--- src/rtl/mac_seq_pkg.sv ---
// mac_seq_pkg: default widths and FSM state encoding shared by the mac_array_sequencer slice
package mac_seq_pkg;
  localparam int CH_W_DEF      = 64;
  localparam int RES_W_DEF     = 16;
  localparam int LEN_W_DEF     = 8;
  localparam int DRAIN_CYC_DEF = 4;
  typedef enum logic [2:0] {IDLE, CLEAR, STREAM, DRAIN, CAPTURE, OUT} state_e;
endpackage

--- src/rtl/mac_array_sequencer_if.sv ---
// mac_array_sequencer_if: command, DMA beat and result handshakes of the sequencer
interface mac_array_sequencer_if import mac_seq_pkg::*; #(
  parameter int CH_W  = CH_W_DEF,
  parameter int RES_W = RES_W_DEF,
  parameter int LEN_W = LEN_W_DEF
);
  logic             cmd_valid;
  logic             cmd_ready;
  logic [LEN_W-1:0] cmd_len;
  logic [RES_W-1:0] cmd_bias;
  logic             in_valid;
  logic             in_ready;
  logic [CH_W-1:0]  in_ch0;
  logic [CH_W-1:0]  in_ch1;
  logic [CH_W-1:0]  in_ch2;
  logic [CH_W-1:0]  in_ch3;
  logic             res_valid;
  logic             res_ready;
  logic [RES_W-1:0] res_data;
  modport master (
    output cmd_valid, cmd_len, cmd_bias, in_valid, in_ch0, in_ch1, in_ch2, in_ch3, res_ready,
    input  cmd_ready, in_ready, res_valid, res_data
  );
  modport slave (
    input  cmd_valid, cmd_len, cmd_bias, in_valid, in_ch0, in_ch1, in_ch2, in_ch3, res_ready,
    output cmd_ready, in_ready, res_valid, res_data
  );
endinterface

--- src/rtl/mac_seq_counter.sv ---
// mac_seq_counter: loadable down-counter whose done flag marks the final count
module mac_seq_counter #(
  parameter int W = 8
) (
  input  logic         clk,
  input  logic         rst,
  input  logic         load_i,
  input  logic [W-1:0] val_i,
  input  logic         dec_i,
  output logic [W-1:0] cnt_o,
  output logic         done_o
);
  logic [W-1:0] cnt_q, cnt_d;
  assign cnt_d  = load_i ? val_i : cnt_q - W'(dec_i);
  assign cnt_o  = cnt_q;
  assign done_o = cnt_q == W'(1);
  // Count register; a load wins over a decrement
  always_ff @(posedge clk or posedge rst)
    if (rst) cnt_q <= '0;
    else cnt_q <= cnt_d;
endmodule

--- src/rtl/mac_array_sequencer.sv ---
// mac_array_sequencer: job controller feeding one MAC array; MAC_SEQ_RELU_EN clamps negative results to 0
module mac_array_sequencer import mac_seq_pkg::*; #(
  parameter int CH_W      = CH_W_DEF,
  parameter int RES_W     = RES_W_DEF,
  parameter int LEN_W     = LEN_W_DEF,
  parameter int DRAIN_CYC = DRAIN_CYC_DEF
) (
  input  logic                 clk,
  input  logic                 rst,
  mac_array_sequencer_if.slave bus,
  output logic [CH_W-1:0]      mac_ch0_o,
  output logic [CH_W-1:0]      mac_ch1_o,
  output logic [CH_W-1:0]      mac_ch2_o,
  output logic [CH_W-1:0]      mac_ch3_o,
  output logic                 mac_en_o,
  output logic                 mac_clr_o,
  output logic                 mac_read_en_o,
  output logic [RES_W-1:0]     mac_bias_o,
  input  logic [RES_W-1:0]     mac_dot_i,
  output logic                 busy_o
);
  localparam int DW = $clog2(DRAIN_CYC + 1);
  state_e                 state_q, state_d;
  logic                   cmd_ready_q, in_ready_q, busy_q, mac_en_q, mac_clr_q, read_en_q, res_valid_q;
  logic                   read_en_d;
  logic [3:0][CH_W-1:0]   ch_q;
  logic [RES_W-1:0]       bias_q, res_q, res_cap;
  logic                   take_cmd, beat, res_hs, drain_load;
  logic [LEN_W-1:0]       beat_cnt;
  logic                   beat_last;
  logic [DW-1:0]          drain_cnt;
  logic                   drain_last;
  assign take_cmd   = cmd_ready_q & bus.cmd_valid;
  assign beat       = in_ready_q & bus.in_valid;
  assign res_hs     = res_valid_q & bus.res_ready;
  assign drain_load = state_d == DRAIN && state_q != DRAIN;
  // read_en must land on the last DRAIN cycle, so it is armed one cycle ahead
  assign read_en_d  = state_d == DRAIN && (drain_load ? DRAIN_CYC == 1 : drain_cnt == DW'(2));
  mac_seq_counter #(.W(LEN_W)) u_beat (
    .clk(clk), .rst(rst), .load_i(take_cmd), .val_i(bus.cmd_len), .dec_i(beat),
    .cnt_o(beat_cnt), .done_o(beat_last)
  );
  mac_seq_counter #(.W(DW)) u_drain (
    .clk(clk), .rst(rst), .load_i(drain_load), .val_i(DW'(DRAIN_CYC)), .dec_i(state_q == DRAIN),
    .cnt_o(drain_cnt), .done_o(drain_last)
  );
`ifdef MAC_SEQ_RELU_EN
  assign res_cap = mac_dot_i[RES_W-1] ? '0 : mac_dot_i;
`else
  assign res_cap = mac_dot_i;
`endif
  // Next-state decode of the job sequence
  always_comb begin
    state_d = state_q;
    case (state_q)
      IDLE:    state_d = take_cmd ? CLEAR : IDLE;
      CLEAR:   state_d = beat_cnt == '0 ? DRAIN : STREAM;
      STREAM:  state_d = beat && beat_last ? DRAIN : STREAM;
      DRAIN:   state_d = drain_last ? CAPTURE : DRAIN;
      CAPTURE: state_d = OUT;
      OUT:     state_d = res_hs ? IDLE : OUT;
      default: state_d = IDLE;
    endcase
  end
  // State register with control outputs registered from the next state
  always_ff @(posedge clk or posedge rst)
    if (rst) begin
      state_q     <= IDLE;
      cmd_ready_q <= 1'b0;
      in_ready_q  <= 1'b0;
      busy_q      <= 1'b0;
      mac_clr_q   <= 1'b0;
      mac_en_q    <= 1'b0;
      read_en_q   <= 1'b0;
      res_valid_q <= 1'b0;
    end else begin
      state_q     <= state_d;
      cmd_ready_q <= state_d == IDLE;
      in_ready_q  <= state_d == STREAM;
      busy_q      <= state_d != IDLE;
      mac_clr_q   <= state_d == CLEAR;
      mac_en_q    <= beat;
      read_en_q   <= read_en_d;
      res_valid_q <= state_d == OUT;
    end
  // Beat, bias and result holding registers
  always_ff @(posedge clk or posedge rst)
    if (rst) begin
      ch_q   <= '0;
      bias_q <= '0;
      res_q  <= '0;
    end else begin
      if (beat) ch_q <= {bus.in_ch3, bus.in_ch2, bus.in_ch1, bus.in_ch0};
      if (take_cmd) bias_q <= bus.cmd_bias;
      if (state_q == CAPTURE) res_q <= res_cap;
    end
  assign bus.cmd_ready = cmd_ready_q;
  assign bus.in_ready  = in_ready_q;
  assign bus.res_valid = res_valid_q;
  assign bus.res_data  = res_q;
  assign mac_ch0_o     = ch_q[0];
  assign mac_ch1_o     = ch_q[1];
  assign mac_ch2_o     = ch_q[2];
  assign mac_ch3_o     = ch_q[3];
  assign mac_en_o      = mac_en_q;
  assign mac_clr_o     = mac_clr_q;
  assign mac_read_en_o = read_en_q;
  assign mac_bias_o    = bias_q;
  assign busy_o        = busy_q;
endmodule

--- src/flat_wrapper.sv ---
// flat-port wrapper written by rule: the top's interface ports become plain ports
module mac_array_sequencer_flat import mac_seq_pkg::*;
#(
  parameter int CH_W      = CH_W_DEF,
  parameter int RES_W     = RES_W_DEF,
  parameter int LEN_W     = LEN_W_DEF,
  parameter int DRAIN_CYC = DRAIN_CYC_DEF
)
  (clk, rst, mac_ch0_o, mac_ch1_o, mac_ch2_o, mac_ch3_o, mac_en_o, mac_clr_o, mac_read_en_o, mac_bias_o, mac_dot_i, busy_o, bus_cmd_valid, bus_cmd_len, bus_cmd_bias, bus_in_valid, bus_in_ch0, bus_in_ch1, bus_in_ch2, bus_in_ch3, bus_res_ready, bus_cmd_ready, bus_in_ready, bus_res_valid, bus_res_data);
  mac_array_sequencer_if #(.CH_W(CH_W), .RES_W(RES_W), .LEN_W(LEN_W)) bus_i ();
  input  logic clk;
  input  logic rst;
  output logic [CH_W-1:0] mac_ch0_o;
  output logic [CH_W-1:0] mac_ch1_o;
  output logic [CH_W-1:0] mac_ch2_o;
  output logic [CH_W-1:0] mac_ch3_o;
  output logic mac_en_o;
  output logic mac_clr_o;
  output logic mac_read_en_o;
  output logic [RES_W-1:0] mac_bias_o;
  input  logic [RES_W-1:0] mac_dot_i;
  output logic busy_o;
  input wire logic [$bits(bus_i.cmd_valid)-1:0] bus_cmd_valid;
  input wire logic [$bits(bus_i.cmd_len)-1:0] bus_cmd_len;
  input wire logic [$bits(bus_i.cmd_bias)-1:0] bus_cmd_bias;
  input wire logic [$bits(bus_i.in_valid)-1:0] bus_in_valid;
  input wire logic [$bits(bus_i.in_ch0)-1:0] bus_in_ch0;
  input wire logic [$bits(bus_i.in_ch1)-1:0] bus_in_ch1;
  input wire logic [$bits(bus_i.in_ch2)-1:0] bus_in_ch2;
  input wire logic [$bits(bus_i.in_ch3)-1:0] bus_in_ch3;
  input wire logic [$bits(bus_i.res_ready)-1:0] bus_res_ready;
  output wire logic [$bits(bus_i.cmd_ready)-1:0] bus_cmd_ready;
  output wire logic [$bits(bus_i.in_ready)-1:0] bus_in_ready;
  output wire logic [$bits(bus_i.res_valid)-1:0] bus_res_valid;
  output wire logic [$bits(bus_i.res_data)-1:0] bus_res_data;
  assign bus_i.cmd_valid = bus_cmd_valid;
  assign bus_i.cmd_len = bus_cmd_len;
  assign bus_i.cmd_bias = bus_cmd_bias;
  assign bus_i.in_valid = bus_in_valid;
  assign bus_i.in_ch0 = bus_in_ch0;
  assign bus_i.in_ch1 = bus_in_ch1;
  assign bus_i.in_ch2 = bus_in_ch2;
  assign bus_i.in_ch3 = bus_in_ch3;
  assign bus_i.res_ready = bus_res_ready;
  assign bus_cmd_ready = bus_i.cmd_ready;
  assign bus_in_ready = bus_i.in_ready;
  assign bus_res_valid = bus_i.res_valid;
  assign bus_res_data = bus_i.res_data;
  mac_array_sequencer #(.CH_W(CH_W), .RES_W(RES_W), .LEN_W(LEN_W), .DRAIN_CYC(DRAIN_CYC)) u_core (.clk(clk), .rst(rst), .bus(bus_i), .mac_ch0_o(mac_ch0_o), .mac_ch1_o(mac_ch1_o), .mac_ch2_o(mac_ch2_o), .mac_ch3_o(mac_ch3_o), .mac_en_o(mac_en_o), .mac_clr_o(mac_clr_o), .mac_read_en_o(mac_read_en_o), .mac_bias_o(mac_bias_o), .mac_dot_i(mac_dot_i), .busy_o(busy_o));
endmodule
--- config.mk ---
export PLATFORM = asap7
export DESIGN_NAME = mac_array_sequencer_flat
export DESIGN_NICKNAME = d
export VERILOG_FILES = /design/src/rtl/mac_seq_pkg.sv /design/src/rtl/mac_array_sequencer_if.sv /design/src/rtl/mac_seq_counter.sv /design/src/rtl/mac_array_sequencer.sv /design/src/flat_wrapper.sv
export SDC_FILE = /design/constraint.sdc
export NUM_CORES = 1
export LEC_CHECK = 0
export ABC_AREA = 1
export BUFFER_PORTS_ARGS = -buffer_cell BUFx2_ASAP7_75t_R
export CAP_MARGIN = 20
export CORE_ASPECT_RATIO = 1.1
export CORE_UTILIZATION = 51
export CORNER = BC
export CTS_BUF_LIST = BUFx16f_ASAP7_75t_R
export CTS_CLUSTER_SIZE = 30
export DETAILED_ROUTE_END_ITERATION = 12
export HOLD_SLACK_MARGIN = 10.0
export PLACE_DENSITY = 0.89
export SYNTH_ARGS = -nofsm -noshare
export SYNTH_HDL_FRONTEND = slang
export SYNTH_HIERARCHICAL = 1
export SYNTH_MINIMUM_KEEP_SIZE = 0
export SYNTH_SLANG_ARGS = --single-unit
--- constraint.sdc ---
# times in ps, capacitances in fF
create_clock -name clk -period 810 [get_ports clk]
set_input_delay 40.5 -clock clk [delete_from_list [all_inputs] [get_ports clk]]
set_output_delay 40.5 -clock clk [all_outputs]
set_load 2 [all_outputs]
# [Yosys cells after proc, flatten, opt, wreduce, memory -nomap -nowiden]
# Cells that the tools add are included.
[word_totals] inputBits=301 reg_bits=309 elab_cells=50 out_inout_bits=295
[classes] bitwise=3 n_addsub=2 n_mux=9 n_reduce_logical=7 eq_ne=13
[ops] cell="3-bit one-hot mux with 6 select lines" n=1
[ops] cell="3-bit by 2-bit == test with 1-bit output, second input constant" n=5
[ops] cell="3-bit by 1-bit == test with 1-bit output, second input constant" n=3
[ops] cell="3-bit == test, second input constant" n=3
[ops] cell="3-bit two-way mux" n=3
[ops] cell="8-bit by 1-bit == test with 1-bit output, second input constant" n=1
[ops] cell="8-bit logical NOT" n=1
[ops] cell="8-bit two-way mux" n=1
[ops] cell="8-bit by 1-bit subtractor with 8-bit output" n=1
[ops] cell="3-bit logical NOT" n=2
[ops] cell="1-bit two-way mux" n=4
[ops] cell="1-bit bitwise AND" n=3
[ops] cell="1-bit logical AND" n=3
[ops] cell="3-bit by 2-bit != test with 1-bit output, second input constant" n=1
[ops] cell="3-bit nonzero test" n=1
[ops] cell="3-bit by 1-bit subtractor with 3-bit output" n=1

# [Depth between registers and ports, before layout]
# Gate-level depths: netlist of the first run.
[logic_depth] word_depth=8 depth_mapped=10 ltp_nobuf=9

# [Modules after synthesis]
# Netlist of the first run, hierarchy kept.
[modules_own_cells] module="mac_array_sequencer" seq_area_each_um2=112.966 area_per_inst_um2=189.569 instances=1 cells_each=1305
[modules_own_cells] module="mac_seq_counter at u_core.u_beat" seq_area_each_um2=3.033 area_per_inst_um2=8.077 instances=1 cells_each=63
[modules_own_cells] module="mac_seq_counter at u_core.u_drain" seq_area_each_um2=1.137 area_per_inst_um2=2.858 instances=1 cells_each=21

# [Least setup slack after synthesis of the first run]
# Ideal clock, no wire load.
[synth_timing] kind="register to register" from="register u_core.u_beat.cnt_q[4] (netlist: u_core/u_beat/cnt_o[4])" to="register u_core.u_drain.cnt_q[1] (netlist: u_core/u_drain/cnt_o[1])" required_time_ps=795.3 setup_ps=14.7 stages_incl_launch_ff=9 arrival_time_ps=191.5 synth_period_minus_slack_ps=206.2 path_buffers=0 slack_ps=603.8 cell_sequence="DFFASRHQNx1 > NAND2x1 > NOR2x1 > AND4x1 > AND3x1 > NAND2x1 > OAI21x1 > INVx1 > AO21x2"
[synth_between] elab_chain_cells=7 elab_cells_between_ends=9 classes_between="2 x eq/ne; 4 x mux; 3 x reduce/logical"
[synth_rtl] item="from (decl)" line_no="mac_seq_counter.sv:13" rtl="logic [W-1:0] cnt_q, cnt_d;"
[synth_rtl] item="from (signal assigned)" line_no="mac_seq_counter.sv:20" rtl="else cnt_q <= cnt_d;"
[synth_rtl] item="8-bit by 1-bit == test with 1-bit output" line_no="mac_seq_counter.sv:16" rtl="assign done_o = cnt_q == W'(1);"
[synth_rtl] item="named net u_core.beat_last" line_no="mac_array_sequencer.sv:30" rtl="logic beat_last;"
[synth_rtl] item="1-bit logical AND" line_no="mac_array_sequencer.sv:58" rtl="STREAM: state_d = beat && beat_last ? DRAIN : STREAM;"
[synth_rtl] item="1-bit two-way mux" line_no="mac_array_sequencer.sv:58"
[synth_rtl] item="3-bit one-hot mux with 6 select lines" line_no="mac_array_sequencer.sv:55" rtl="case (state_q)"
[synth_rtl] item="3-bit by 2-bit == test with 1-bit output" line_no="mac_array_sequencer.sv:36" rtl="assign drain_load = state_d == DRAIN && state_q != DRAIN;"
[synth_rtl] item="1-bit logical AND" line_no="mac_array_sequencer.sv:36"
[synth_rtl] item="named net u_core.drain_load" line_no="mac_array_sequencer.sv:28" rtl="logic take_cmd, beat, res_hs, drain_load;"
[synth_rtl] item="3-bit two-way mux" line_no="mac_seq_counter.sv:14" rtl="assign cnt_d = load_i ? val_i : cnt_q - W'(dec_i);"
[synth_rtl] item="named net u_core.u_drain.cnt_d[1]" line_no="mac_seq_counter.sv:13"
[synth_rtl] item="to (signal assigned)" line_no="mac_seq_counter.sv:20"
[synth_rtl] item="to (decl)" line_no="mac_seq_counter.sv:13"
# The timed path passes the listed nets, and every way through them passes these cells.
# A chain may end at the register's enable or synchronous reset.

# [Final worst setup path of the first run]
[layout_timing] from="register u_core.in_ready_q (netlist: u_core/bus.in_ready)" to="register u_core.ch_q (netlist bit u_core/mac_ch0_o[15])"
[layout_between] elab_chain_cells=1
[layout_rtl] item="from (decl)" line_no="mac_array_sequencer.sv:24" rtl="logic cmd_ready_q, in_ready_q, busy_q, mac_en_q, mac_clr_q, read_en_q, res_valid_q;"
[layout_rtl] item="from (signal assigned)" line_no="mac_array_sequencer.sv:70" rtl="in_ready_q <= 1'b0;"
[layout_rtl] item="from (signal assigned)" line_no="mac_array_sequencer.sv:79" rtl="in_ready_q <= state_d == STREAM;"
[layout_rtl] item="1-bit bitwise AND" line_no="mac_array_sequencer.sv:34" rtl="assign beat = in_ready_q & bus.in_valid;"
[layout_rtl] item="to (signal assigned)" line_no="mac_array_sequencer.sv:93" rtl="if (beat) ch_q <= {bus.in_ch3, bus.in_ch2, bus.in_ch1, bus.in_ch0};"
[layout_rtl] item="to (decl)" line_no="mac_array_sequencer.sv:26" rtl="logic [3:0][CH_W-1:0] ch_q;"
# Every way passes these cells.

==> results.toml, run 1 <==
[logic_synthesis]
synth_cells = 1389
synth_cell_types = 32
ys_async_sr_fraction = 1.000
yosys.cell_count.top_type = "INVx1"
syn_area_per_cell_sq_um = 0.1444
yosys_warnings = 35
synth_top_area_cell = "DFFASRHQNx1"
synth_area_sq_um = 200.5
synth.top_cell.area_share = 0.5842
synth_flop_cell = "DFFASRHQNx1"
synth_common_cells = "312 x INVx1, 309 x DFFASRHQNx1, 290 x AO21x1"
synth_area_leaders = "DFFASRHQNx1 58%, AO21x1 13%, NOR2x1 12%"
ys_ff_latch = 309
ys_seq_area_frac = 0.5842

[global_routing]
grt_pass1_wl_mm = 10.04
overflow = 0
grtUsageTotal = 0.1676
grt_max_degree = 140
grt_pass1_vias = 17990

[floorplan]
core_region_area_sq_um = 386.7
die_w_um = 20.91
top_level_ports = 596
rows = 76
die_h_um = 22.80
dieArea_sq_um = 476.6
start_util = 0.5185

[drt]
drc = 0
routed_wl_mm = 7.242
vias = 19890
drt_iter0_markers = 643
firstDrtPassIters = 6
wire_per_inst_um = 2.439
ant_nets = 0
vias_per_cell = 6.700

[power_and_ir_drop]
max-vdd-ir-drop_mv = 3.084
cellLeakagePower_nw = 135.7
p_int_mw = 1.869
p_comb_frac = 0.477
swShare = 0.3984
power_frac_clock = 0.132
power.switching_mw = 1.238
p_seq_frac = 0.391
p_total_mw = 3.107
p_per_area_mw_per_mm2 = 10210

[setup_path]
worstPathMaxFanout = 136
cp.required_ps = 850
critical-path-max-stage-delay_ps = 54
critical-path-slowest-cell = "BUFx6f"
path_class = "reg -> reg"
startpoint_type = "flop"
critical_path_arrival_ps = 372
crit_path_end_kind = "flop"
path_cells = "NOR2x2 -> BUFx6f -> NOR2x1 -> AO21x1"

[cts]
clockBufferDepth = 3
clkLatencyLatePin_ps = 60
root_buffer = "BUFx16f"
cts_sinks = 309
cts-htree-levels = 1
cts_buffers = 17
cts.clk_slew.worst_paths_ps = 27
cts_tree = "built"
cts_setup_buffers = 0

[final_layout]
synthToLayoutAreaGrowth_pct = 51.73
diodes = 0
post-route-util = 0.7867
drive_above_1_share = 0.4356
postLayoutCellArea_sq_um = 304.2
final_net_count = 3109
nFillCells = 1203

[placed_design]
dp_hpwl_mm = 4.055
dp_worst_setup_slack_ps = 533.5
gp_congestion = 0.6099
io_buffers = 595
placed_area_sq_um = 257.1

[timing]
rsz0062_at_grt = "false"
fin_crit_ps = 331.1
worst_slew_pin_slew_ps = 309.0
fin_crit_sh = 0.4088
finalSetupTns_ps = 0
finalHoldViolCount = 0
clock_skew_ps = 8.803
fmax_ghz = 3.020
relSlewSlack = 0.03432
slew_viol_final = 0
finalSetupViolCount = 0
setup_ws_ps = 478.9

[hold_path]
min_path_type = "in -> async"

[flow_run]
cap_violations = 0

[run_status]
status = "complete, no violations"
## critical path: cells and delay by family (launching register included)
kind	cells	cell delay, ps
DFF	1	53
AOI/OAI and AO/OA	1	18
and+or+nand+nor	2	78
buffers and inverters	1	54
## stage by stage
step                      hold WS, ps  std cells
final                           7.542       2969
after global routing            9.776       2969
after CTS                      -3.220       2895
after detailed placement        47.54       2383
after global placement          47.84       2382
after floorplan                 31.22       1697
## path summary, 6_finish.rpt
path | start | to | slack (ps) | depth (start not counted)
max in group asynchronous | rst | u_core/bus.res_data[8] | 676 | 4
hold reg to reg | u_core/mac_bias_o[2] | u_core/mac_bias_o[2] | 49 | 2
setup / recovery | u_core/bus.in_ready | u_core/mac_ch0_o[15] | 479 | 4
setup reg to reg | u_core/bus.in_ready | u_core/mac_ch0_o[15] | 479 | 4
hold / removal | rst | u_core/u_drain/cnt_o[0] | 8 | 4
min in group clk | bus_in_ch0[29] | u_core/mac_ch0_o[29] | 14 | 3
## flip-flops by register name, indices dropped and copies added, names as in the netlist
name	flops
u_core/busy_o	1
u_core/bus.cmd_ready	1
u_core/u_beat/cnt_o	8
u_core/mac_en_o	1
u_core/bus.in_ready	1
u_core/mac_ch2_o	64
u_core/mac_ch3_o	64
u_core/mac_ch1_o	64
u_core/mac_bias_o	16
u_core/mac_read_en_o	1
u_core/state_q	3
u_core/bus.res_valid	1
u_core/bus.res_data	16
u_core/u_drain/cnt_o	3
u_core/mac_ch0_o	64
u_core/mac_clr_o	1
## per-layer routing
layer  vias up  wire length (um)  GRT usage
M1        6668                 -          -
M2       10070              1818     0.3244
M3        2692              3730     0.3703
M4         454              1252    0.07101
M5           4               440    0.05490
M6           0                 0          0
M7           -                 0          0
## layout by cell type (no fill, tap or decap), types with 3 or more instances in the layout
cell and instances:
INVx3 5, BUFx2 1153, NAND3x1 5, INVx1 312, AO21x1 290, OAI21x1 10
NAND2x2 10, INVx2 11, TIEHIx1 310, NOR2x2 5, NAND2x1 19, AND3x1 34
BUFx16f 18, NOR2x1 280, AND2x2 5, BUFx6f 6, AO21x2 3, DFFASRHQNx1 309
NOR3x1 4, AOI21x1 10
## cell type report
| type | count | area [sq um] | area share |
|---|---|---|---|
| flip-flops and latches | 309 | 117.1 | 0.3850 |
| repair buffers | 1160 | 85.25 | 0.2802 |
| multi-input cells | 686 | 62.93 | 0.2068 |
| inverters | 322 | 14.42 | 0.04740 |
| tie cells | 312 | 13.65 | 0.04486 |
| clock buffers | 17 | 5.453 | 0.01792 |
| well taps | 152 | 4.432 | 0.01457 |
| clock inverters | 11 | 0.9623 | 0.003163 |
## what timing repair did
item | in CTS | in global routing
hold endpoints to repair | 346 | 56
hold buffers | 484 | 74
gates resized for setup | 0 | 0
## kinds of logic (layout without fill, tap and decap cells)
| kind of cell | Yosys count | in the layout | synth area share |
|---|---|---|---|
| buf+inv | 390 | 1510 | 0.1011 |
| simple gates | 369 | 369 | 0.1709 |
| compound gates | 314 | 314 | 0.1404 |
| flops | 309 | 309 | 0.5842 |
| other cells | 4 | 312 | 0.0008726 |
| xor+xnor | 3 | 3 | 0.002545 |
## power groups by stage
stage / sequential (mW) / clock, mW / combinational, mW
finish: 1.22 / 0.410 / 1.48
global route: 1.22 / 0.421 / 1.52
CTS: 1.19 / 0.404 / 1.40
detailed placement: 1.20 / 0 / 1.34
global placement: 1.20 / 0 / 1.31
floorplan: 1.18 / 0 / 0.944
Note: power is estimated with default switching activity, not from simulation.
==> run 2: changes to the inputs <==
--- a/config.mk
+++ b/config.mk
@@ -9,13 +9,13 @@
 export BUFFER_PORTS_ARGS = -buffer_cell BUFx2_ASAP7_75t_R
 export CAP_MARGIN = 20
 export CORE_ASPECT_RATIO = 1.1
-export CORE_UTILIZATION = 51
+export CORE_UTILIZATION = 46
 export CORNER = BC
 export CTS_BUF_LIST = BUFx16f_ASAP7_75t_R
 export CTS_CLUSTER_SIZE = 30
 export DETAILED_ROUTE_END_ITERATION = 12
 export HOLD_SLACK_MARGIN = 10.0
-export PLACE_DENSITY = 0.89
+export PLACE_DENSITY = 0.86
 export SYNTH_ARGS = -nofsm -noshare
 export SYNTH_HDL_FRONTEND = slang
 export SYNTH_HIERARCHICAL = 1
==> constraint.sdc (replaced) <==
# times in ps, capacitances in fF
create_clock -name clk -period 295 [get_ports clk]
set_input_delay 14.75 -clock clk [delete_from_list [all_inputs] [get_ports clk]]
set_output_delay 14.75 -clock clk [all_outputs]
set_load 2 [all_outputs]
==> run 2 against run 1 <==
Sequential power grew to 2.8 times the previous value. Sequential share of layout area shrank 4.4 points. Register-to-register slack lost 430 ps.
==> results.toml, run 2 (synthesized netlist as in run 1, its figures left out) <==
[setup_path]
critical_path_arrival_ps = 290
startpoint_type = "flop"
path_class = "reg -> reg"
worstPathMaxFanout = 38
cp.required_ps = 338
crit_path_end_kind = "flop"

[timing]
clock_skew_ps = 6.238
setup_ws_ps = 48.24
finalHoldViolCount = 0
worst_slew_pin_slew_ps = 180.8
slew_viol_final = 0
rsz0062_at_grt = "false"
fin_crit_sh = 0.8365
relSlewSlack = 0.4349
finalSetupViolCount = 0
fin_crit_ps = 246.8
finalSetupTns_ps = 0
fmax_ghz = 4.053

[placed_design]
gp_congestion = 0.5967
io_buffers = 595
dp_hpwl_mm = 4.178
dp_worst_setup_slack_ps = 76.93

[floorplan]
start_util = 0.4671
dieArea_sq_um = 523.5
die_w_um = 21.91
top_level_ports = 596
rows = 80
die_h_um = 23.90
core_region_area_sq_um = 429.2

[cts]
clockBufferDepth = 3
holdBufCountCts = 489
cts_tree = "built"
cts_buffers = 16
post_cts_resize_count = 0
cts.clk_slew.worst_paths_ps = 18
cts-htree-levels = 1
cts_setup_buffers = 0
clkLatencyLatePin_ps = 58
cts_sinks = 309
root_buffer = "BUFx16f"

[global_routing]
grtUsageTotal = 0.1509
grt_pass1_wl_mm = 10.01
overflow = 0
grt_pass1_vias = 18060
grt_max_degree = 64

[drt]
vias = 23660
drc = 0
wl_m4_mm = 1.536
drt_iter0_markers = 675
wl_m3_mm = 4.681
wire_per_inst_um = 2.599
vias_per_cell = 6.738
ant_nets = 0
drt-m2-wl_mm = 2.144
routed_wl_mm = 9.126
firstDrtPassIters = 5

[flow_run]
cap_violations = 0

[final_layout]
post-route-util = 0.8002
seq_area_sq_um = 117.1
diodes = 0
multi_input_area_sq_um = 62.93
drive_above_1_share = 0.5248
mostFrequentLayoutCell = "BUFx2"
nFillCells = 1138
final_cell_mix = "1,670 x BUFx2, 315 x INVx1, 310 x TIEHIx1"
final_net_count = 3645
synthToLayoutAreaGrowth_pct = 71.31

[hold_path]
min_path_type = "in -> reg"

[power_and_ir_drop]
max-vdd-ir-drop_mv = 11.40
cellLeakagePower_nw = 159.5
p_per_area_mw_per_mm2 = 27820

[run_status]
status = "complete, no violations"
==> run 2: cell types whose count changed in the layout (fill, tap and decap cells not counted), sizes merged <==
cell / delta
INV: -2
BUF: +537
==> run 2: area by class of cell <==
| class | instances | share of cell area |
|---|---|---|
| tie | 312 | 0.03973 |
| inverter | 322 | 0.04207 |
| multi-input combinational | 686 | 0.1832 |
| timing repair buffer | 1697 | 0.3623 |
| sequential | 309 | 0.3410 |
| tap | 160 | 0.01358 |
| clock inverter | 9 | 0.002165 |
| clock buffer | 17 | 0.01588 |
==> run 2: path summary, 6_finish.rpt <==
path                                 startpoint                 endpoint  slack (ps)  cells past startpoint
max                         u_core/bus.in_ready     u_core/mac_ch1_o[61]          48                      6
min                              bus_in_ch1[47]     u_core/mac_ch1_o[47]           7                      5
max reg2reg                 u_core/bus.in_ready     u_core/mac_ch1_o[61]          48                      6
min reg2reg                u_core/mac_bias_o[2]     u_core/mac_bias_o[2]          49                      2
max in group asynchronous                   rst     u_core/mac_ch3_o[30]         176                      7
min in group asynchronous                   rst  u_core/u_drain/cnt_o[0]          24                      7
==> run 2: report_power, final <==
| part | internal, mW | leakage [nW] | switching (mW) |
|---|---|---|---|
| registers | 2.66 | 35.4 | 0.702 |
| logic | 2.53 | 118 | 2.56 |
| clock network | 0.539 | 5.85 | 0.565 |
==> run 2: worst max-delay path, cell delays in order (launching register included) <==
cell and delay (ps):
DFFASRHQNx1 51, NOR2x2 29, BUFx6f 24, BUFx3 38, NOR2x1 21, AO21x1 17, BUFx2 16
==> run 2: stage by stage <==
stage / hold slack [ps] / cell area [sq um] / instances / total power [mW]
after floorplan: 5.469 / 214.0 / 1697 / 5.802
after global placement: 28.42 / 258.9 / 2411 / 6.912
after detailed placement: 28.97 / 258.9 / 2411 / 6.978
after CTS: -31.90 / 300.8 / 2926 / 8.600
after global routing: 3.820 / 343.5 / 3512 / 9.698
final: 6.722 / 343.5 / 3512 / 9.556
==> run 2: per-layer routing <==
layer,global-route usage,part of all wire,vias up
M6,0,0.00011,4
M5,0.05867,0.083,10
M1,-,-,7739
M7,0,0.00044,-
M4,0.06204,0.17,647
M3,0.3300,0.51,3461
M2,0.2890,0.23,11800
==> run 3: changes to the inputs <==
--- a/config.mk
+++ b/config.mk
@@ -9,13 +9,13 @@
 export BUFFER_PORTS_ARGS = -buffer_cell BUFx2_ASAP7_75t_R
 export CAP_MARGIN = 20
 export CORE_ASPECT_RATIO = 1.1
-export CORE_UTILIZATION = 46
+export CORE_UTILIZATION = 51
 export CORNER = BC
 export CTS_BUF_LIST = BUFx16f_ASAP7_75t_R
 export CTS_CLUSTER_SIZE = 30
 export DETAILED_ROUTE_END_ITERATION = 12
 export HOLD_SLACK_MARGIN = 10.0
-export PLACE_DENSITY = 0.86
+export PLACE_DENSITY = 0.89
 export SYNTH_ARGS = -nofsm -noshare
 export SYNTH_HDL_FRONTEND = slang
 export SYNTH_HIERARCHICAL = 1
==> constraint.sdc (replaced) <==
# times in ps, capacitances in fF
create_clock -name clk -period 231 [get_ports clk]
set_input_delay 11.55 -clock clk [delete_from_list [all_inputs] [get_ports clk]]
set_output_delay 11.55 -clock clk [all_outputs]
set_load 2 [all_outputs]
==> run 3 against run 2 <==
The run now ends with setup timing unresolved. Fmax increased by 5.4%. Worst setup slack got worse by 51 ps. Wire length increased by 11%. Cell count decreased by 0.20%. Clock power increased by 30%. Largest cell class unchanged. Largest power group unchanged.
==> results.toml, run 3 (synthesized netlist as in run 1, its figures left out) <==
[cts]
cts-htree-levels = 1
clockBufferDepth = 3
post_cts_resize_count = 0
cts_tree = "built"
cts_sinks = 309
cts.clk_slew.worst_paths_ps = 22
clkLatencyLatePin_ps = 55
cts_buffers = 16
root_buffer = "BUFx16f"

[timing]
worst_slew_pin_slew_ps = 188.9
fin_crit_ps = 234.1
finalHoldViolCount = 0
slew_viol_final = 0
finalSetupViolCount = 3
hold_ws_ps = 1.691
fin_crit_sh = 1.014
setup_ws_ps = -3.149
finalSetupTns_ps = -6.643
clock_skew_ps = 4.637
fmax_ghz = 4.271
relSlewSlack = 0.4096

[floorplan]
core_region_area_sq_um = 386.7
die_w_um = 20.91
dieArea_sq_um = 476.6
die_h_um = 22.80
start_util = 0.5185
rows = 76
top_level_ports = 596

[run_status]
violations = "setup timing"
status = "finished with violations"

[power_and_ir_drop]
swShare = 0.4098
power_frac_clock = 0.115
p_total_mw = 12.45
p_comb_frac = 0.536
max-vdd-ir-drop_mv = 13.92
cellLeakagePower_nw = 160.8
p_per_area_mw_per_mm2 = 36180
p_int_mw = 7.348
p_seq_frac = 0.349
power.switching_mw = 5.102

[drt]
vias_per_cell = 7.138
drc = 0
vias = 25020
wire_per_inst_um = 2.894
wl_m3_mm = 4.940
routed_wl_mm = 10.14
wl_m4_mm = 2.031
ant_nets = 0
drt_iter0_markers = 853
drt-m2-wl_mm = 2.195
firstDrtPassIters = 6

[setup_path]
startpoint_type = "flop"
critical_path_arrival_ps = 275
worstPathMaxFanout = 57
critical-path-max-stage-delay_ps = 50
path_class = "reg -> reg"
critical-path-slowest-cell = "DFFASRHQNx1"
cp.required_ps = 272
path_cells = "NOR2x2 -> BUFx6f -> BUFx24 -> NOR2x1 -> AO21x1 -> BUFx2"
crit_path_end_kind = "flop"

[final_layout]
final_cell_count_no_fill = 3505
mostFrequentLayoutCell = "BUFx2"
diodes = 0
final_cell_mix = "1,667 x BUFx2, 313 x INVx1, 310 x TIEHIx1"
multi_input_area_sq_um = 62.93
synthToLayoutAreaGrowth_pct = 71.65
postLayoutCellArea_sq_um = 344.2
final_net_count = 3645
seq_area_sq_um = 117.1
nFillCells = 856
drive_above_1_share = 0.5255

[global_routing]
grt_pass1_wl_mm = 10.56
grtUsageTotal = 0.1783
grt_pass1_vias = 18490
grt_max_degree = 82
overflow = 0

[placed_design]
dp_hpwl_mm = 4.228
io_buffers = 595
placed_cells = 2406
placed_area_sq_um = 260.0
gp_congestion = 0.6139

[hold_path]
min_path_type = "in -> reg"

[flow_run]
cap_violations = 0
[run 3: changes by cell type in the layout (fill, tap and decap cells not counted), sizes merged]
cell	change
CKINVDC	-1
INV	+2
[run 3: cell type report]
type / instances / area share
repair buffers: 1697 / 0.3648
flip-flops and latches: 309 / 0.3404
multi-input cells: 686 / 0.1828
inverters: 322 / 0.04203
tie cells: 312 / 0.03965
clock buffers: 17 / 0.01584
well taps: 152 / 0.01288
clock inverters: 10 / 0.001610
[run 3: power by group through the flow]
| stage | combinational [mW] | clock (mW) | sequential, mW |
|---|---|---|---|
| after floorplan | 3.31 | 0 | 4.10 |
| after global placement | 4.69 | 0 | 4.16 |
| after detailed placement | 4.76 | 0 | 4.19 |
| after CTS | 5.49 | 1.37 | 4.15 |
| after global routing | 6.77 | 1.45 | 4.34 |
| final | 6.68 | 1.43 | 4.34 |
[run 3: path summary, 6_finish.rpt]
kind / slack [ps] / start / depth (start not counted) / to
max: -3 / u_core/bus.in_ready / 6 / u_core/mac_ch2_o[54]
min: 2 / bus_in_ch2[1] / 5 / u_core/mac_ch2_o[1]
max reg2reg: -3 / u_core/bus.in_ready / 6 / u_core/mac_ch2_o[54]
min reg2reg: 52 / u_core/bus.res_data[1] / 2 / u_core/bus.res_data[1]
max in group asynchronous: 95 / rst / 7 / u_core/mac_ch2_o[35]
min in group asynchronous: 17 / rst / 6 / u_core/mac_ch0_o[63]
[run 3: timing repair]
item | 4_1_cts | 5_1_grt
hold endpoints to repair | 381 | 295
hold buffers | 487 | 585
setup buffers | 0 | 0
[run 3: metrics by stage]
step	setup WS [ps]	util
2_1_floorplan	24.79	-
3_3_place_gp	33.03	0.6723
3_5_place_dp	30.68	0.6723
4_1_cts	24.83	0.7797
5_1_grt	-2.682	0.8899
6_report	-3.149	0.8899
[run 3: per-layer routing]
layer | part of all wire | track usage
M4 | 0.20 | 0.07052
M2 | 0.22 | 0.3379
M5 | 0.093 | 0.07566
M7 | 0.0013 | 0
M6 | 0.0020 | 0
M3 | 0.49 | 0.3912
[run 3: worst max-delay path: cells and delay by family (launching register included)]
family / cells / cell delay [ps]
AOI/OAI and AO/OA: 1 / 15
buffers and inverters: 3 / 65
DFF: 1 / 50
and+or+nand+nor: 2 / 48
